**config.mk**
```make
export PLATFORM = asap7
export DESIGN_NAME = ps2_kbd_rx
export DESIGN_NICKNAME = d
export VERILOG_FILES = /design/src/rtl/ps2_kbd_rx.sv
export SDC_FILE = /design/constraint.sdc
export NUM_CORES = 1
export LEC_CHECK = 0
export BUFFER_PORTS_ARGS = -buffer_cell BUFx2_ASAP7_75t_R
export CAP_MARGIN = 20
export CORE_UTILIZATION = 40
export CORNER = TC
export DETAILED_ROUTE_END_ITERATION = 12
export SLEW_MARGIN = 0
export SYNTH_ARGS = -nofsm -noshare
export SYNTH_HDL_FRONTEND = slang
export SYNTH_SLANG_ARGS = --single-unit
export TNS_END_PERCENT = 30
```
**constraint.sdc**
```tcl
# times in ps, capacitances in fF
create_clock -name clk -period 340 [get_ports clk]
set_clock_uncertainty 10 [all_clocks]
set_input_delay 68 -clock clk [delete_from_list [all_inputs] [get_ports clk]]
set_output_delay 68 -clock clk [all_outputs]
set_load 1 [all_outputs]
```
**src/rtl/ps2_kbd_rx.sv**
```systemverilog
// ps2_kbd_rx -- PS/2 keyboard receiver with scan-code decoding and an event FIFO.
//
// This block synchronises and de-glitches the raw PS/2 clock. It receives
// 11-bit frames on the falling edges of the filtered clock: start, 8 data
// bits LSB first, odd parity, stop. It folds the 0xE0/0xF0 prefixes into a
// single event {keyup, extend, code}. It can drop an event that repeats the
// previous one. It queues events in a first-word fall-through FIFO.
//
// Ports
//   clk, rst     system clock; asynchronous active-high reset
//   ps2_clk      raw PS/2 clock (asynchronous)
//   ps2_data     raw PS/2 data (asynchronous)
//   rd_en        pop the head entry (ignored while empty)
//   clr_err      clear overflow / parity_err / frame_err
//   keyup        head entry break flag
//   extend       head entry E0 flag
//   scancode     head entry code
//   valid        FIFO not empty
//   level        number of stored entries (0 .. 2^FIFO_AW)
//   overflow     sticky: an event was dropped because the FIFO was full
//   parity_err   sticky: a frame failed its parity check
//   frame_err    sticky: a bad stop bit or an inter-edge timeout occurred
module ps2_kbd_rx #(
  parameter int FIFO_AW  = 4,
  parameter int FILT_LEN = 4,
  parameter int TIMEOUT  = 50000,
  parameter int DEDUP    = 1
) (
  input  logic               clk,
  input  logic               rst,
  input  logic               ps2_clk,
  input  logic               ps2_data,
  input  logic               rd_en,
  input  logic               clr_err,
  output logic               keyup,
  output logic               extend,
  output logic [7:0]         scancode,
  output logic               valid,
  output logic [FIFO_AW:0]   level,
  output logic               overflow,
  output logic               parity_err,
  output logic               frame_err
);

  localparam int DEPTH = 1 << FIFO_AW;
  localparam int FCW   = $clog2(FILT_LEN + 1);
  localparam int TCW   = $clog2(TIMEOUT + 1);
  localparam logic [FIFO_AW:0] FULL_LVL = (FIFO_AW + 1)'(DEPTH);

  localparam logic [1:0] ST_IDLE  = 2'd0;
  localparam logic [1:0] ST_SHIFT = 2'd1;
  localparam logic [1:0] ST_STOP  = 2'd2;

  // Control state (asynchronously reset)
  logic               clk_s1_q, clk_s1_d, clk_s2_q, clk_s2_d;
  logic               dat_s1_q, dat_s1_d, dat_s2_q, dat_s2_d;
  logic               filt_clk_q, filt_clk_d;
  logic [FCW-1:0]     filt_cnt_q, filt_cnt_d;
  logic [1:0]         state_q, state_d;
  logic [3:0]         bit_cnt_q, bit_cnt_d;
  logic [TCW-1:0]     to_cnt_q, to_cnt_d;
  logic               resync_q, resync_d;
  logic               pend_up_q, pend_up_d, pend_ext_q, pend_ext_d;
  logic [9:0]         last_evt_q, last_evt_d;
  logic               push_q, push_d;
  logic [FIFO_AW-1:0] wr_ptr_q, wr_ptr_d, rd_ptr_q, rd_ptr_d;
  logic [FIFO_AW:0]   level_q, level_d;
  logic               ovf_q, ovf_d, perr_q, perr_d, ferr_q, ferr_d;

  // Datapath state (no reset needed)
  logic [8:0]         sr_q, sr_d;
  logic [9:0]         evt_q, evt_d;
  logic [9:0]         mem_q [DEPTH];

  logic               samp, to_hit, set_perr, set_ferr;
  logic               pop, full, wr_en, ovf_set;
  logic [9:0]         cand;

  always_comb begin
    // Two-flop synchronisers
    clk_s1_d = ps2_clk;
    clk_s2_d = clk_s1_q;
    dat_s1_d = ps2_data;
    dat_s2_d = dat_s1_q;

    // Glitch filter: the filtered clock follows only after FILT_LEN
    // consecutive disagreeing samples. A 1->0 flip is a sample event.
    filt_clk_d = filt_clk_q;
    filt_cnt_d = '0;
    samp       = 1'b0;
    if (clk_s2_q != filt_clk_q) begin
      if (filt_cnt_q == FCW'(FILT_LEN - 1)) begin
        filt_clk_d = clk_s2_q;
        samp       = filt_clk_q;
      end else begin
        filt_cnt_d = filt_cnt_q + FCW'(1);
      end
    end

    // Frame receiver
    state_d    = state_q;
    bit_cnt_d  = bit_cnt_q;
    to_cnt_d   = '0;
    resync_d   = resync_q;
    pend_up_d  = pend_up_q;
    pend_ext_d = pend_ext_q;
    last_evt_d = last_evt_q;
    push_d     = 1'b0;
    evt_d      = evt_q;
    sr_d       = sr_q;
    set_perr   = 1'b0;
    set_ferr   = 1'b0;
    cand       = {pend_up_q, pend_ext_q, sr_q[7:0]};
    to_hit     = (to_cnt_q == TCW'(TIMEOUT - 1));

    case (state_q)
      ST_IDLE: begin
        // After reset the line may be mid-frame. Start bits are only
        // trusted once the clock has been quiet for a full timeout.
        if (resync_q) begin
          if (samp)        to_cnt_d = '0;
          else if (to_hit) resync_d = 1'b0;
          else             to_cnt_d = to_cnt_q + TCW'(1);
        end else if (samp && !dat_s2_q) begin
          state_d   = ST_SHIFT;
          bit_cnt_d = 4'd0;
        end
      end
      ST_SHIFT, ST_STOP: begin
        if (samp) begin
          if (state_q == ST_SHIFT) begin
            sr_d = {dat_s2_q, sr_q[8:1]};
            if (bit_cnt_q == 4'd8) state_d = ST_STOP;
            else                   bit_cnt_d = bit_cnt_q + 4'd1;
          end else begin
            state_d = ST_IDLE;
            if (!dat_s2_q) begin
              set_ferr   = 1'b1;
              pend_up_d  = 1'b0;
              pend_ext_d = 1'b0;
            end else if (!(^sr_q)) begin
              // Odd parity: data plus parity must hold an odd number of ones
              set_perr   = 1'b1;
              pend_up_d  = 1'b0;
              pend_ext_d = 1'b0;
            end else if (sr_q[7:0] == 8'hF0) begin
              pend_up_d  = 1'b1;
            end else if (sr_q[7:0] == 8'hE0) begin
              pend_ext_d = 1'b1;
            end else begin
              pend_up_d  = 1'b0;
              pend_ext_d = 1'b0;
              last_evt_d = cand;
              if (!(DEDUP != 0 && cand == last_evt_q)) begin
                push_d = 1'b1;
                evt_d  = cand;
              end
            end
          end
        end else if (to_hit) begin
          state_d    = ST_IDLE;
          bit_cnt_d  = 4'd0;
          set_ferr   = 1'b1;
          pend_up_d  = 1'b0;
          pend_ext_d = 1'b0;
        end else begin
          to_cnt_d = to_cnt_q + TCW'(1);
        end
      end
      default: state_d = ST_IDLE;
    endcase

    // FIFO: a push into a full FIFO only succeeds when a pop frees the slot
    pop      = rd_en && (level_q != '0);
    full     = (level_q == FULL_LVL);
    wr_en    = push_q && (!full || pop);
    ovf_set  = push_q && full && !pop;
    wr_ptr_d = wr_en ? wr_ptr_q + FIFO_AW'(1) : wr_ptr_q;
    rd_ptr_d = pop   ? rd_ptr_q + FIFO_AW'(1) : rd_ptr_q;
    level_d  = level_q + (FIFO_AW + 1)'(wr_en) - (FIFO_AW + 1)'(pop);

    // Sticky flags: a new error wins over a simultaneous clear
    ovf_d  = (clr_err ? 1'b0 : ovf_q)  | ovf_set;
    perr_d = (clr_err ? 1'b0 : perr_q) | set_perr;
    ferr_d = (clr_err ? 1'b0 : ferr_q) | set_ferr;
  end

  always_ff @(posedge clk or posedge rst) begin
    if (rst) begin
      clk_s1_q   <= 1'b1;
      clk_s2_q   <= 1'b1;
      dat_s1_q   <= 1'b1;
      dat_s2_q   <= 1'b1;
      filt_clk_q <= 1'b1;
      filt_cnt_q <= '0;
      state_q    <= ST_IDLE;
      bit_cnt_q  <= 4'd0;
      to_cnt_q   <= '0;
      resync_q   <= 1'b1;
      pend_up_q  <= 1'b0;
      pend_ext_q <= 1'b0;
      last_evt_q <= 10'h000;
      push_q     <= 1'b0;
      wr_ptr_q   <= '0;
      rd_ptr_q   <= '0;
      level_q    <= '0;
      ovf_q      <= 1'b0;
      perr_q     <= 1'b0;
      ferr_q     <= 1'b0;
    end else begin
      clk_s1_q   <= clk_s1_d;
      clk_s2_q   <= clk_s2_d;
      dat_s1_q   <= dat_s1_d;
      dat_s2_q   <= dat_s2_d;
      filt_clk_q <= filt_clk_d;
      filt_cnt_q <= filt_cnt_d;
      state_q    <= state_d;
      bit_cnt_q  <= bit_cnt_d;
      to_cnt_q   <= to_cnt_d;
      resync_q   <= resync_d;
      pend_up_q  <= pend_up_d;
      pend_ext_q <= pend_ext_d;
      last_evt_q <= last_evt_d;
      push_q     <= push_d;
      wr_ptr_q   <= wr_ptr_d;
      rd_ptr_q   <= rd_ptr_d;
      level_q    <= level_d;
      ovf_q      <= ovf_d;
      perr_q     <= perr_d;
      ferr_q     <= ferr_d;
    end
  end

  always_ff @(posedge clk) begin
    sr_q  <= sr_d;
    evt_q <= evt_d;
    if (wr_en) mem_q[wr_ptr_q] <= evt_q;
  end

  assign {keyup, extend, scancode} = mem_q[rd_ptr_q];
  assign valid      = (level_q != '0);
  assign level      = level_q;
  assign overflow   = ovf_q;
  assign parity_err = perr_q;
  assign frame_err  = ferr_q;

endmodule

```
Yosys cells after proc, flatten, opt, wreduce, memory -nomap -nowiden
Memories as Yosys holds them, arrays and structs flattened.
Index checks and enable logic that the tools add are counted.
{ "totals": {"elab_cells": 140, "ff_bits": 79, "mem_bits_rw": 160, "in_bits": 6, "mem_count": 1, "output_inout_bits": 19} }
{ "memory_table": {"columns": ["name", "depth", "word_bits", "read_ports", "rd_clocked_by_memory_dff", "wr", "line_no", "text"], "rows": [
  ["mem_q", 16, 10, 1, 0, 1, "73", "logic [9:0] mem_q [DEPTH];"]
]} }
{ "classes": {"eq_ne": 19, "reduce_logical": 23, "n_addsub": 7, "muxes": 61, "n_bitwise": 7} }
{ "op_table": {"columns": ["cell", "count"], "rows": [
  ["16-bit two-way mux", 3],
  ["1-bit two-way mux", 41],
  ["16-bit one-hot mux with 2 select lines", 1],
  ["4-bit two-way mux", 6],
  ["16-bit by 1-bit adder with 16-bit output (second input constant)", 1],
  ["16-bit equality test (second input constant)", 1],
  ["8-bit equality test (second input constant)", 2],
  ["4-bit by 1-bit adder with 4-bit output (second input constant)", 3],
  ["2-bit two-way mux", 6],
  ["4-bit AND reduction", 3],
  ["10-bit equality test", 1],
  ["3-bit != test (second input constant)", 3],
  ["9-bit parity", 1],
  ["4-bit != test (second input constant)", 2],
  ["4-bit one-hot mux with 2 select lines", 1],
  ["8-bit AND reduction", 1],
  ["7-bit AND reduction", 1],
  ["3-bit two-way mux", 2],
  ["2-bit != test (second input constant)", 3],
  ["6-bit AND reduction", 1],
  ["5-bit by 1-bit adder with 5-bit output", 1],
  ["5-bit equality test (second input constant)", 1],
  ["1-bit logical AND", 5],
  ["5-bit != test (second input constant)", 1],
  ["other kinds (18)", 26]
]} }

Longest topological paths before layout
Gate-level depths: netlist of run 1.
{ "depth": {"ltp_word": 9, "depth_mapped": 10, "mapped_depth_nobuf": 10} }

Least setup slack after synthesis of run 1
No wires, ideal clock.
{ "synth_path": {"kind": "register to register", "start": "reg level_q[1] (netlist: level[1])", "end": "reg level_q[4] (netlist: level[4])", "setup_time_ps": 18.9, "arrival_time_ps": 355.0, "path_buffers": 1, "path_stages_with_launch": 11, "path_slack_ps": -43.8, "path_cell_list": "DFFASRHQNx1 -> AND4x1 -> AO21x1 -> BUFx2 -> AO21x1 -> AO21x1 -> FAx1 -> INVx1 -> OR4x1 -> OA21x2 -> XNOR2x2"} }
{ "synth_between": {"elab_chain_len": 6} }
{ "synth_lines": {"columns": ["item", "line_no", "text"], "rows": [
  ["start: declaration", "67", "logic [FIFO_AW:0] level_q, level_d;"],
  ["start signal: assignment", "227", "level_q <= level_d;"],
  ["5-bit equality test / 5-bit nonzero test (equally long branches)", "175, 174", null],
  ["1-bit zero test / 1-bit logical AND (equally long branches)", "176, 174", null],
  ["1-bit logical OR", "176", "wr_en = push_q && (!full || pop);"],
  ["1-bit logical AND", "176", null],
  ["5-bit by 1-bit adder with 5-bit output", "180", "level_d = level_q + (FIFO_AW + 1)'(wr_en) - (FIFO_AW + 1)'(pop);"],
  ["5-bit by 1-bit subtractor with 5-bit output (*)", "180", null],
  ["net level_d[4]", "67", null]
]} }
Mark *: on every way through the listed nets, which the timed path passes. The rest lies on a longest branch.
A chain may end at the register's enable or synchronous reset.

Final worst setup path of run 1
{ "layout_path": {"start": "reg rd_ptr_q[0]", "end": "out scancode[4]"} }
{ "layout_between": {"elab_chain_len": 1} }
{ "layout_lines": {"columns": ["item", "line_no", "text"], "rows": [
  ["start: declaration", "66", "logic [FIFO_AW-1:0] wr_ptr_q, wr_ptr_d, rd_ptr_q, rd_ptr_d;"],
  ["start signal: assignment", "226", "rd_ptr_q <= rd_ptr_d;"],
  ["memory 16 x 10 bit", null, null],
  ["end: declaration", "37", "output logic [7:0] scancode,"]
]} }
Every way passes these cells.

==> impl_metrics.xml, run 1 <==
<?xml version="1.0" encoding="UTF-8"?>
<metrics>
  <group name="clock_network">
    <metric name="clock_path_buffers" unit="">3</metric>
    <metric name="clk_pin_slew" unit="ps">17</metric>
    <metric name="clock_tree_from_tritoncts" unit="">built</metric>
    <metric name="cts-root-buf" unit="">BUFx4</metric>
    <metric name="cts_made_buffers" unit="">29</metric>
    <metric name="cts_max_level" unit="">1</metric>
    <metric name="clock-sinks" unit="">239</metric>
    <metric name="cts_post_setup_buffers_inserted" unit="">0</metric>
    <metric name="insertion_delay" unit="ps">106</metric>
  </group>
  <group name="layout">
    <metric name="final_nets" unit="">1382</metric>
    <metric name="synthToLayoutAreaGrowth" unit="%">11.3</metric>
    <metric name="antenna_cells" unit="">0</metric>
    <metric name="drive_gt1_share" unit="%">36.7</metric>
    <metric name="number_of_cells_in_the_finished_layout_apart_from_fillers" unit="">1547</metric>
    <metric name="fillers" unit="">2101</metric>
  </group>
  <group name="synthesis">
    <metric name="syn_area_per_cell" unit="sq um">0.133</metric>
    <metric name="synth_most_common_cell" unit="">NAND2x1</metric>
    <metric name="synth.cells.most_frequent" unit="">NAND2x1, OA21x2, DFFHQNx1</metric>
    <metric name="ys.flop_type" unit="">DFFHQNx1</metric>
    <metric name="synthesis.area" unit="sq um">168</metric>
    <metric name="ys.warnings.count" unit="">1</metric>
    <metric name="async_flop_share" unit="%">25.1</metric>
    <metric name="synthDistinctLibCells" unit="">31</metric>
    <metric name="synthTopCellsByArea" unit="">DFFHQNx1, DFFASRHQNx1, NAND2x1</metric>
    <metric name="ys_ff_latch" unit="">239</metric>
    <metric name="yosysSeqAreaShare" unit="%">44.5</metric>
    <metric name="synthesis.instances" unit="">1265</metric>
    <metric name="netlist.area_leader.share" unit="%">31.0</metric>
    <metric name="post-synth-top-area-cell" unit="">DFFHQNx1</metric>
  </group>
  <group name="critical_path">
    <metric name="r2r-end" unit="">level[4]</metric>
    <metric name="path_buf_inv" unit="">3</metric>
    <metric name="worst_setup_path_end_kind" unit="">output pin</metric>
    <metric name="crit_fanout" unit="">38</metric>
    <metric name="setup.worst_path.class" unit="">reg2out</metric>
    <metric name="timing.critical_path.cells" unit="">BUFx6f, BUFx24, NAND2x1, OA211x2, OR3x1, AND3x1, AO21x1, BUFx2</metric>
    <metric name="critical-path-slowest-cell" unit="">DFFASRHQNx1</metric>
    <metric name="timing.critical_path.max_delay_family" unit="">buffers and inverters</metric>
    <metric name="wp_data_required" unit="ps">262</metric>
    <metric name="worst_r2r_startpoint" unit="">level[0]</metric>
    <metric name="startpoint_type" unit="">register</metric>
    <metric name="reg2regPathDepth" unit="">10</metric>
    <metric name="timing.critical_path.arrival" unit="ps">377</metric>
    <metric name="cp_slowest_stage_delay" unit="ps">59</metric>
    <metric name="worst-r2r-setup-slack" unit="ps">6</metric>
  </group>
  <group name="placed_design">
    <metric name="io_buffers" unit="">24</metric>
    <metric name="dpl.hpwl" unit="mm">2.39</metric>
    <metric name="place_congestion" unit="">0.558</metric>
    <metric name="numPlacedInstances" unit="">1478</metric>
  </group>
  <group name="power_and_ir_drop">
    <metric name="leakage" unit="nW">177</metric>
    <metric name="cellPowerDensity" unit="nW/um^2">13800</metric>
    <metric name="power" unit="mW">2.59</metric>
    <metric name="power.ir.vdd_worst" unit="uV">5930</metric>
  </group>
  <group name="detailed_routing">
    <metric name="drtAntennaViolNets" unit="">0</metric>
    <metric name="finalWirelength" unit="mm">3.50</metric>
    <metric name="count_of_unresolved_drc_violations_after_routing" unit="">0</metric>
    <metric name="detail_route.wirelength.m2" unit="mm">1.51</metric>
    <metric name="drt_iter0_markers" unit="">217</metric>
    <metric name="viasPerCell" unit="">7.20</metric>
    <metric name="drt-wirelength-per-cell" unit="microns">2.26</metric>
    <metric name="detailroute.via_count" unit="">11100</metric>
    <metric name="first_pass_iters" unit="">4</metric>
    <metric name="m4_routed_length" unit="microns">222</metric>
    <metric name="m3WireLength" unit="mm">1.70</metric>
  </group>
  <group name="timing">
    <metric name="report.final.slew_viol_count" unit="">0</metric>
    <metric name="worst_slew_pin_slew" unit="ps">135</metric>
    <metric name="slew_headroom" unit="%">57.8</metric>
    <metric name="fmax" unit="MHz">2200</metric>
    <metric name="final_period_minus_worst_setup_slack" unit="ps">455</metric>
    <metric name="whs" unit="ps">5.49</metric>
    <metric name="grt_setup_unrepaired" unit="">yes</metric>
    <metric name="layout_worst_path_cycle_share" unit="%">134</metric>
    <metric name="totalNegativeSetupSlack" unit="ps">-1107</metric>
    <metric name="final-hold-violation-count" unit="">0</metric>
    <metric name="layout_setup_ws" unit="ps">-115</metric>
    <metric name="report.final.setup_viol" unit="">11</metric>
  </group>
  <group name="floorplan">
    <metric name="floorplan.rows" unit="">75</metric>
    <metric name="die_width" unit="microns">22.5</metric>
    <metric name="design.core.area" unit="sq um">414</metric>
    <metric name="start_util" unit="%">40.6</metric>
    <metric name="io-pin-count" unit="">25</metric>
    <metric name="die_height" unit="microns">22.5</metric>
    <metric name="die_area" unit="sq um">507</metric>
  </group>
  <group name="run">
    <metric name="cap_viol_max_count" unit="">0</metric>
  </group>
  <group name="grt">
    <metric name="grt_pass1_wl" unit="mm">5.42</metric>
    <metric name="grt_max_degree" unit="">43</metric>
    <metric name="globalRouteOverflowTotal" unit="">0</metric>
    <metric name="all_layer_global_routing_usage" unit="%">8.31</metric>
    <metric name="grt_pass1_vias" unit="">9992</metric>
  </group>
  <group name="hold_path">
    <metric name="worstHoldPathCells" unit="">4</metric>
    <metric name="worst_hold_path_type" unit="">in2reg</metric>
    <metric name="timing.hold.worst.start" unit="">clr_err</metric>
    <metric name="worst_hold_path.endpoint" unit="">overflow</metric>
  </group>
  <group name="status">
    <metric name="outcome" unit="">finished with violations</metric>
    <metric name="violations_in_the_final_reports" unit="">negative setup slack</metric>
  </group>
</metrics>
-- what timing repair did --
action | 4_1_cts | 5_1_grt
gates cloned | 1 | 0
hold buffers | 13 | 2
hold endpoints to repair | 20 | 2
pin swaps | 1 | 0
setup endpoints to repair | 12 | 12
gates resized for setup | 12 | 0
-- flip-flops by register name (all words and copies together), names as in the netlist --
signal,cells
evt_q,10
filt_clk_q,1
overflow,1
sr_q,9
push_q,1
frame_err,1
last_evt_q,10
state_q,2
to_cnt_q,16
pend_ext_q,1
level,5
clk_s2_q,1
clk_s1_q,1
dat_s1_q,1
parity_err,1
filt_cnt_q,3
resync_q,1
bit_cnt_q,4
rd_ptr_q,4
pend_up_q,1
mem_q,160
dat_s2_q,1
wr_ptr_q,4
-- worst max path at each step --
stage | from | end | slack (ps) | depth (start not counted)
after detailed placement | rd_ptr_q[0] | scancode[3] | 3 | 8
after global routing | rd_ptr_q[0] | scancode[0] | -129 | 8
after CTS | rd_ptr_q[0] | scancode[6] | -111 | 8
final | rd_ptr_q[0] | scancode[4] | -115 | 8
after global placement | rd_ptr_q[0] | scancode[3] | 4 | 8
after floorplan | level[1] | level[4] | -32 | 10
-- power breakdown --
| part | switching, mW | total [mW] | internal (mW) |
|---|---|---|---|
| clock network | 0.310 | 0.698 | 0.388 |
| registers | 0.0309 | 0.856 | 0.825 |
| logic | 0.511 | 1.03 | 0.521 |
| total | 0.851 | 2.59 | 1.73 |
-- layer usage --
layer	global-route usage [%]	part of all wire, %
M7	0	0
M6	0	0
M5	1.16	1.9
M4	1.55	6.3
M3	16.8	49
M2	20.8	43
-- per-stage QoR --
stage | util (%) | setup WS [ps] | instance area [sq um]
2_1_floorplan | - | -32.4 | 171
5_1_grt | 45.2 | -129 | 187
6_report | 45.2 | -115 | 187
3_3_place_gp | 43.0 | 3.71 | 178
3_5_place_dp | 43.0 | 2.66 | 178
4_1_cts | 45.2 | -111 | 187
-- layout make-up --
cell class	instances	area (sq um)	share of cell area (%)
clock buffer	48	7.12	3.80
clock inverter	5	0.379	0.202
inverter	124	5.45	2.91
multi-input combinational	806	81.2	43.3
sequential	239	74.9	40.0
tap	150	4.37	2.33
tie	60	2.62	1.40
timing repair buffer	115	11.3	6.05
-- tightest hold or removal path, delay by kind of cell --
kind,cells,cell delay (ps)
buf+inv,3,41
compound gates,1,22
-- cell families (layout without fill, tap and decap cells) --
logic type | Yosys count | count (layout) | synth area share, %
AOI/OAI and AO/OA | 365 | 365 | 22.9
xor gates and xnor gates | 41 | 41 | 3.92
adders and majority gates | 1 | 1 | 0.121
buffers and inverters | 219 | 292 | 7.34
DFF | 239 | 239 | 44.5
other | 1 | 60 | 0.0260
and+or+nand+nor | 399 | 399 | 21.2
-- cells in the final DEF (no fill, tap or decap), drive strengths merged, types with 2 or more instances in the layout --
cell type,count
TIEHI,60
AND4,20
OAI21,15
OAI22,2
NOR2,9
AND2,23
AO21,53
OA21,189
DFFASRHQN,60
AND3,30
AND5,3
OR3,43
NAND2,236
AOI21,30
OA211,73
DFFHQN,179
INV,129
BUF,163
XNOR2,32
XOR2,9
OR5,3
OR4,16
OR2,15
Note: power is estimated with default switching activity, not from simulation.
==> inputs of run 2 (changes only) <==
--- a/config.mk
+++ b/config.mk
@@ -5,11 +5,13 @@
 export SDC_FILE = /design/constraint.sdc
 export NUM_CORES = 1
 export LEC_CHECK = 0
+export ABC_AREA = 1
 export BUFFER_PORTS_ARGS = -buffer_cell BUFx2_ASAP7_75t_R
 export CAP_MARGIN = 20
 export CORE_UTILIZATION = 40
 export CORNER = TC
 export DETAILED_ROUTE_END_ITERATION = 12
+export SKIP_CTS_REPAIR_TIMING = 1
 export SLEW_MARGIN = 0
 export SYNTH_ARGS = -nofsm -noshare
 export SYNTH_HDL_FRONTEND = slang
==> run 2 against run 1 <==
- the run still ends with negative setup slack unresolved
- sequential power grew 2.3%
- setup slack better by 14 ps
- global-route usage decreased by 0.56 points
- first-iteration DRC count rose by 3.2%
- wire length shrank 1.8%
- register-to-register slack worse by 16 ps
- clock power increased by 14%
- hold slack gained 1.9 ps
- sequential share of layout area fell by 0.97 points
- largest cell class unchanged
- highest routed layer unchanged
==> impl_metrics.xml, run 2 <==
<?xml version="1.0" encoding="UTF-8"?>
<metrics>
  <group name="clock_network">
    <metric name="clock_tree_from_tritoncts" unit="">built</metric>
    <metric name="cts_made_buffers" unit="">30</metric>
    <metric name="cts_max_level" unit="">1</metric>
    <metric name="insertion_delay" unit="ps">105</metric>
    <metric name="clock_path_buffers" unit="">3</metric>
    <metric name="clk_pin_slew" unit="ps">16</metric>
    <metric name="cts-root-buf" unit="">BUFx4</metric>
    <metric name="clock-sinks" unit="">239</metric>
  </group>
  <group name="detailed_routing">
    <metric name="drt_iter0_markers" unit="">224</metric>
    <metric name="drtAntennaViolNets" unit="">0</metric>
    <metric name="first_pass_iters" unit="">4</metric>
    <metric name="finalWirelength" unit="mm">3.43</metric>
    <metric name="viasPerCell" unit="">7.09</metric>
    <metric name="detailroute.via_count" unit="">11000</metric>
    <metric name="drt-wirelength-per-cell" unit="microns">2.21</metric>
    <metric name="count_of_unresolved_drc_violations_after_routing" unit="">0</metric>
  </group>
  <group name="synthesis">
    <metric name="post-synth-top-area-cell" unit="">DFFHQNx1</metric>
    <metric name="netlist.area_leader.share" unit="%">30.7</metric>
    <metric name="ys.flop_type" unit="">DFFHQNx1</metric>
    <metric name="synthesis.area" unit="sq um">170</metric>
    <metric name="ys.warnings.count" unit="">1</metric>
    <metric name="synthTopCellsByArea" unit="">DFFHQNx1, DFFASRHQNx1, NAND2x1</metric>
    <metric name="ys_ff_latch" unit="">239</metric>
    <metric name="synth.cells.most_frequent" unit="">NAND2x1, DFFHQNx1, OA21x2</metric>
    <metric name="synthDistinctLibCells" unit="">36</metric>
    <metric name="syn_area_per_cell" unit="sq um">0.135</metric>
    <metric name="synthesis.instances" unit="">1257</metric>
    <metric name="async_flop_share" unit="%">25.1</metric>
    <metric name="yosysSeqAreaShare" unit="%">44.1</metric>
    <metric name="synth_most_common_cell" unit="">NAND2x1</metric>
  </group>
  <group name="grt">
    <metric name="busiest_layer" unit="">M2</metric>
    <metric name="grt_pass1_wl" unit="mm">5.15</metric>
    <metric name="grt_use_m2" unit="%">19.4</metric>
    <metric name="use_m3" unit="%">15.6</metric>
    <metric name="grt_pass1_vias" unit="">9830</metric>
    <metric name="grt_use_m4" unit="%">1.57</metric>
    <metric name="all_layer_global_routing_usage" unit="%">7.75</metric>
    <metric name="globalRouteOverflowTotal" unit="">0</metric>
    <metric name="grt_max_degree" unit="">55</metric>
  </group>
  <group name="hold_path">
    <metric name="worst_hold_path.endpoint" unit="">parity_err</metric>
    <metric name="timing.hold.worst.start" unit="">clr_err</metric>
    <metric name="worstHoldPathCells" unit="">4</metric>
    <metric name="worst_hold_path_type" unit="">in2reg</metric>
  </group>
  <group name="critical_path">
    <metric name="worst_r2r_startpoint" unit="">level[2]</metric>
    <metric name="startpoint_type" unit="">register</metric>
    <metric name="critical-path-slowest-cell" unit="">DFFASRHQNx1</metric>
    <metric name="timing.critical_path.max_delay_family" unit="">compound AO/OA/AOI/OAI gates</metric>
    <metric name="reg2regPathDepth" unit="">11</metric>
    <metric name="path_buf_inv" unit="">4</metric>
    <metric name="cp_slowest_stage_delay" unit="ps">61</metric>
    <metric name="timing.critical_path.cells" unit="">BUFx6f, BUFx12f, BUFx12f, AO21x1, AO21x1, NAND2x1, OA21x2, AO32x1, BUFx3</metric>
    <metric name="worst-r2r-setup-slack" unit="ps">-10</metric>
    <metric name="timing.critical_path.arrival" unit="ps">362</metric>
    <metric name="setup.worst_path.class" unit="">reg2out</metric>
    <metric name="worst_setup_path_end_kind" unit="">output pin</metric>
    <metric name="wp_data_required" unit="ps">262</metric>
    <metric name="r2r-end" unit="">level[4]</metric>
    <metric name="crit_fanout" unit="">7</metric>
  </group>
  <group name="floorplan">
    <metric name="io-pin-count" unit="">25</metric>
    <metric name="die_height" unit="microns">22.6</metric>
    <metric name="start_util" unit="%">40.3</metric>
    <metric name="design.core.area" unit="sq um">422</metric>
    <metric name="die_width" unit="microns">22.6</metric>
    <metric name="floorplan.rows" unit="">76</metric>
    <metric name="die_area" unit="sq um">512</metric>
  </group>
  <group name="timing">
    <metric name="layout_worst_path_cycle_share" unit="%">130</metric>
    <metric name="grt_setup_unrepaired" unit="">yes</metric>
    <metric name="slew_headroom" unit="%">44.0</metric>
    <metric name="final-hold-violation-count" unit="">0</metric>
    <metric name="worst_slew_pin_slew" unit="ps">179</metric>
    <metric name="layout_setup_ws" unit="ps">-100</metric>
    <metric name="final_period_minus_worst_setup_slack" unit="ps">440</metric>
    <metric name="fmax" unit="MHz">2270</metric>
    <metric name="report.final.slew_viol_count" unit="">0</metric>
    <metric name="report.final.setup_viol" unit="">12</metric>
  </group>
  <group name="placed_design">
    <metric name="placed_area" unit="sq um">179</metric>
    <metric name="io_buffers" unit="">24</metric>
    <metric name="place_congestion" unit="">0.548</metric>
    <metric name="dpl.hpwl" unit="mm">2.16</metric>
    <metric name="worst_slack_at_placement" unit="ps">-6.96</metric>
  </group>
  <group name="layout">
    <metric name="final_nets" unit="">1385</metric>
    <metric name="layout.cells.most_common" unit="">NAND2x1</metric>
    <metric name="biggest_regs" unit="">mem_q x160, to_cnt_q x16</metric>
    <metric name="drive_gt1_share" unit="%">30.3</metric>
    <metric name="antenna_cells" unit="">0</metric>
    <metric name="post-route-cell-area" unit="sq um">192</metric>
    <metric name="registers.top_by_ff_count" unit="">mem_q</metric>
    <metric name="most-common-layout-cells" unit="">NAND2x1, DFFHQNx1, OA21x2, AO21x1, INVx1</metric>
    <metric name="post-route-util" unit="%">45.5</metric>
    <metric name="fillers" unit="">2026</metric>
    <metric name="largest_register_ffs" unit="">160</metric>
    <metric name="synthToLayoutAreaGrowth" unit="%">12.9</metric>
  </group>
  <group name="status">
    <metric name="violations_in_the_final_reports" unit="">negative setup slack</metric>
    <metric name="outcome" unit="">finished with violations</metric>
  </group>
  <group name="power_and_ir_drop">
    <metric name="cellPowerDensity" unit="nW/um^2">15600</metric>
    <metric name="leakage" unit="nW">178</metric>
    <metric name="power.ir.vdd_worst" unit="uV">8150</metric>
  </group>
  <group name="run">
    <metric name="cap_viol_max_count" unit="">0</metric>
  </group>
</metrics>
==> run 2: cell types whose count changed after synthesis, moves of 14 or more <==
cell,previous run,this run
AND4x1,20,5
AO21x1,53,132
AOI21x1,30,73
BUFx2,94,68
INVx1,124,85
NAND2x1,236,222
NAND2x2,0,20
NOR2x1,9,53
OA211x2,73,0
OA21x2,189,172
OR2x2,15,1
XNOR2x2,30,3
XOR2x2,9,25
==> run 2: report_power, final <==
| part | internal (mW) | switching, mW |
|---|---|---|
| clock network | 0.481 | 0.317 |
| logic | 0.626 | 0.694 |
| registers | 0.837 | 0.0397 |
| total | 1.94 | 1.05 |
==> run 2: cell type report <==
| class | count | area, sq um | area share (%) |
|---|---|---|---|
| multi-input cells | 846 | 84.8 | 44.2 |
| flip-flops and latches | 239 | 74.9 | 39.0 |
| repair buffers | 113 | 12.3 | 6.43 |
| clock buffers | 52 | 8.53 | 4.44 |
| well taps | 152 | 4.43 | 2.31 |
| inverters | 88 | 4.04 | 2.10 |
| tie cells | 60 | 2.62 | 1.37 |
| clock inverters | 4 | 0.292 | 0.152 |
==> run 2: tightest hold or removal path, stage by stage <==
cell and delay, ps:
BUFx2 13, BUFx2 17, INVx1 12, AO32x1 23
==> run 2: stage by stage <==
step | instances | hold slack, ps | TNS (ps) | power (mW)
floorplan | 1316 | 36.6 | -12.0 | 1.87
global placement | 1469 | 38.0 | -34.3 | 2.10
detailed placement | 1469 | 37.3 | -48.0 | 2.10
CTS | 1525 | -50.2 | -1196 | 2.89
global route | 1554 | 0.549 | -1264 | 3.10
finish | 1554 | 7.37 | -997 | 2.99
==> run 2: per-layer routing <==
layer	share of wire, %	wire length, microns
M2	42	1460
M3	49	1680
M4	6.6	228
M5	1.9	64
M6	0	0
M7	0	0
==> run 2: kinds of logic after synthesis <==
logic type / Yosys count / share of synthesized area, %
xor+xnor: 30 / 2.85
buf+inv: 171 / 6.16
other cells: 1 / 0.0257
flops: 239 / 44.1
compound gates: 419 / 25.0
simple gates: 396 / 21.8
fa+ha+maj: 1 / 0.120
==> run 2: worst max path at each step <==
| stage | from | end | slack [ps] | depth (start not counted) |
|---|---|---|---|---|
| 6_report | rd_ptr_q[0] | scancode[7] | -100 | 9 |
| 5_1_grt | rd_ptr_q[0] | scancode[7] | -115 | 9 |
| 4_1_cts | rd_ptr_q[0] | keyup | -121 | 7 |
| 3_5_place_dp | rd_ptr_q[0] | keyup | -7 | 7 |
| 3_3_place_gp | rd_ptr_q[0] | keyup | -6 | 7 |
| 2_1_floorplan | level[1] | level[4] | -12 | 10 |
==> inputs of run 3 (changes only) <==
--- a/config.mk
+++ b/config.mk
@@ -6,7 +6,7 @@
 export NUM_CORES = 1
 export LEC_CHECK = 0
 export ABC_AREA = 1
-export BUFFER_PORTS_ARGS = -buffer_cell BUFx2_ASAP7_75t_R
+export BUFFER_PORTS_ARGS = -buffer_cell BUFx4_ASAP7_75t_R
 export CAP_MARGIN = 20
 export CORE_UTILIZATION = 40
 export CORNER = TC
==> run 3 against run 2 <==
- the run still ends with negative setup slack unresolved
- first-iteration DRC count shrank 21%
- critical path depth shrank 1
- die area is the same
- fmax down 5.1%
- final area is 1.2% lower
==> impl_metrics.xml, run 3 (synthesis results as in run 2) <==
<?xml version="1.0" encoding="UTF-8"?>
<metrics>
  <group name="status">
    <metric name="outcome" unit="">finished with violations</metric>
    <metric name="violations_in_the_final_reports" unit="">negative setup slack</metric>
  </group>
  <group name="floorplan">
    <metric name="start_util" unit="%">40.3</metric>
    <metric name="die_height" unit="microns">22.6</metric>
    <metric name="floorplan.rows" unit="">76</metric>
    <metric name="io-pin-count" unit="">25</metric>
    <metric name="die_width" unit="microns">22.6</metric>
    <metric name="die_area" unit="sq um">512</metric>
    <metric name="design.core.area" unit="sq um">422</metric>
  </group>
  <group name="clock_network">
    <metric name="clk_pin_slew" unit="ps">16</metric>
    <metric name="cts_max_level" unit="">1</metric>
    <metric name="cts_made_buffers" unit="">30</metric>
    <metric name="cts-root-buf" unit="">BUFx4</metric>
    <metric name="clock-sinks" unit="">239</metric>
    <metric name="clock_tree_from_tritoncts" unit="">built</metric>
    <metric name="insertion_delay" unit="ps">105</metric>
    <metric name="clock_path_buffers" unit="">3</metric>
  </group>
  <group name="detailed_routing">
    <metric name="drtAntennaViolNets" unit="">0</metric>
    <metric name="drt-wirelength-per-cell" unit="microns">2.25</metric>
    <metric name="first_pass_iters" unit="">3</metric>
    <metric name="viasPerCell" unit="">7.19</metric>
    <metric name="count_of_unresolved_drc_violations_after_routing" unit="">0</metric>
    <metric name="detailroute.via_count" unit="">11000</metric>
    <metric name="finalWirelength" unit="mm">3.46</metric>
    <metric name="drt_iter0_markers" unit="">178</metric>
  </group>
  <group name="layout">
    <metric name="layout.cells.most_common" unit="">NAND2x1</metric>
    <metric name="fillers" unit="">2060</metric>
    <metric name="biggest_regs" unit="">mem_q x160, to_cnt_q x16</metric>
    <metric name="synthToLayoutAreaGrowth" unit="%">11.5</metric>
    <metric name="antenna_cells" unit="">0</metric>
    <metric name="most-common-layout-cells" unit="">NAND2x1, DFFHQNx1, OA21x2, AO21x1, INVx1</metric>
    <metric name="drive_gt1_share" unit="%">29.1</metric>
    <metric name="registers.top_by_ff_count" unit="">mem_q</metric>
    <metric name="final_nets" unit="">1369</metric>
    <metric name="largest_register_ffs" unit="">160</metric>
  </group>
  <group name="timing">
    <metric name="final_period_minus_worst_setup_slack" unit="ps">464</metric>
    <metric name="layout_worst_path_cycle_share" unit="%">137</metric>
    <metric name="slew_headroom" unit="%">47.3</metric>
    <metric name="report.final.slew_viol_count" unit="">0</metric>
    <metric name="final-hold-violation-count" unit="">0</metric>
    <metric name="fmax" unit="MHz">2150</metric>
    <metric name="grt_setup_unrepaired" unit="">yes</metric>
    <metric name="worst_slew_pin_slew" unit="ps">169</metric>
    <metric name="layout_setup_ws" unit="ps">-124</metric>
    <metric name="report.final.setup_viol" unit="">12</metric>
    <metric name="totalNegativeSetupSlack" unit="ps">-1155</metric>
  </group>
  <group name="grt">
    <metric name="globalRouteOverflowTotal" unit="">0</metric>
    <metric name="grt_pass1_vias" unit="">9848</metric>
    <metric name="grt_pass1_wl" unit="mm">5.33</metric>
    <metric name="grt_max_degree" unit="">65</metric>
    <metric name="all_layer_global_routing_usage" unit="%">8.08</metric>
  </group>
  <group name="critical_path">
    <metric name="timing.critical_path.cells" unit="">INVx3, BUFx12f, AO21x1, AO21x1, NAND2x1, OA21x2, AO32x1, BUFx4</metric>
    <metric name="startpoint_type" unit="">register</metric>
    <metric name="worst_r2r_startpoint" unit="">level[2]</metric>
    <metric name="wp_data_required" unit="ps">262</metric>
    <metric name="reg2regPathDepth" unit="">11</metric>
    <metric name="most_prevalent_standard_cell_on_the_critical_path" unit="">AO21x1</metric>
    <metric name="critPathCapture" unit="">scancode[5]</metric>
    <metric name="critical-path-slowest-cell" unit="">DFFASRHQNx1</metric>
    <metric name="cp_slowest_stage_delay" unit="ps">73</metric>
    <metric name="setup.worst_path.class" unit="">reg2out</metric>
    <metric name="r2r-end" unit="">level[4]</metric>
    <metric name="worst-r2r-setup-slack" unit="ps">-8</metric>
    <metric name="worst_setup_path_startpoint" unit="">rd_ptr_q[0]</metric>
    <metric name="worst_setup_path_end_kind" unit="">output pin</metric>
    <metric name="crit_fanout" unit="">25</metric>
    <metric name="timing.critical_path.arrival" unit="ps">386</metric>
  </group>
  <group name="placed_design">
    <metric name="io_buffers" unit="">24</metric>
    <metric name="dpl.hpwl" unit="mm">2.31</metric>
    <metric name="place_congestion" unit="">0.576</metric>
    <metric name="worst_slack_at_placement" unit="ps">-5.58</metric>
  </group>
  <group name="power_and_ir_drop">
    <metric name="leakage" unit="nW">175</metric>
    <metric name="cellPowerDensity" unit="nW/um^2">15100</metric>
    <metric name="power.ir.vdd_worst" unit="uV">5500</metric>
  </group>
  <group name="hold_path">
    <metric name="worst_hold_path_type" unit="">in2reg</metric>
    <metric name="timing.hold.worst.start" unit="">clr_err</metric>
  </group>
  <group name="run">
    <metric name="cap_viol_max_count" unit="">0</metric>
  </group>
</metrics>
[run 3: cell types whose count changed in the layout (fill, tap and decap cells not counted), moves of 2 or more]
| cell | before | now |
|---|---|---|
| BUFx2 | 38 | 20 |
| BUFx3 | 41 | 31 |
| BUFx4 | 4 | 23 |
| BUFx4f | 13 | 15 |
| INVx1 | 81 | 85 |
| INVx2 | 6 | 3 |
| INVx3 | 4 | 2 |
| BUFx6f | 27 | 22 |
| BUFx10 | 7 | 5 |
[run 3: per-stage QoR]
| stage | instance area, sq um | power (mW) | std cells | hold slack, ps | utilization (%) |
|---|---|---|---|---|---|
| 2_1_floorplan | 173 | 1.87 | 1316 | 36.6 | - |
| 5_1_grt | 190 | 2.98 | 1536 | 5.29 | 44.9 |
| 3_3_place_gp | 180 | 2.11 | 1466 | 37.4 | 42.5 |
| 4_1_cts | 188 | 2.84 | 1520 | -43.5 | 44.4 |
| 3_5_place_dp | 180 | 2.11 | 1466 | 37.5 | 42.5 |
| 6_report | 190 | 2.87 | 1536 | 12.6 | 44.9 |
[run 3: power by group]
group	total [mW]	internal (mW)	switching [mW]
registers	0.879	0.837	0.0417
clock network	0.740	0.433	0.307
logic	1.25	0.588	0.665
[run 3: worst min path at each step]
stage                 end  slack [ps]  cells past startpoint
6_report       parity_err          13                      4
5_1_grt          clk_s1_q           5                      4
4_1_cts          dat_s1_q         -43                      1
3_5_place_dp     clk_s2_q          38                      1
3_3_place_gp     dat_s2_q          37                      1
2_1_floorplan    clk_s2_q          37                      1
[run 3: area by class of cell]
| class | instances | area [sq um] | share of cell area [%] |
|---|---|---|---|
| inverters | 88 | 3.92 | 2.07 |
| tie cells | 60 | 2.62 | 1.38 |
| multi-input cells | 846 | 84.7 | 44.7 |
| well taps | 152 | 4.43 | 2.34 |
| flip-flops and latches | 239 | 74.9 | 39.5 |
| clock buffers | 52 | 7.92 | 4.17 |
| clock inverters | 2 | 0.117 | 0.0615 |
| repair buffers | 97 | 11.0 | 5.81 |
[run 3: worst max-delay path, delay by kind of cell, from the launching register on]
kind / cells / cell delay [ps]
buffers and inverters: 3 / 84
DFF: 1 / 73
and+or+nand+nor: 1 / 11
AOI/OAI and AO/OA: 4 / 101
[run 3: routing by layer]
layer / global-route usage, % / wire length [microns] / up-vias
M5: 1.35 / 71 / 0
M7: 0 / 0 / -
M1: - / - / 4296
M4: 1.43 / 211 / 64
M6: 0 / 0 / 0
M3: 16.1 / 1680 / 436
M2: 20.5 / 1500 / 6249
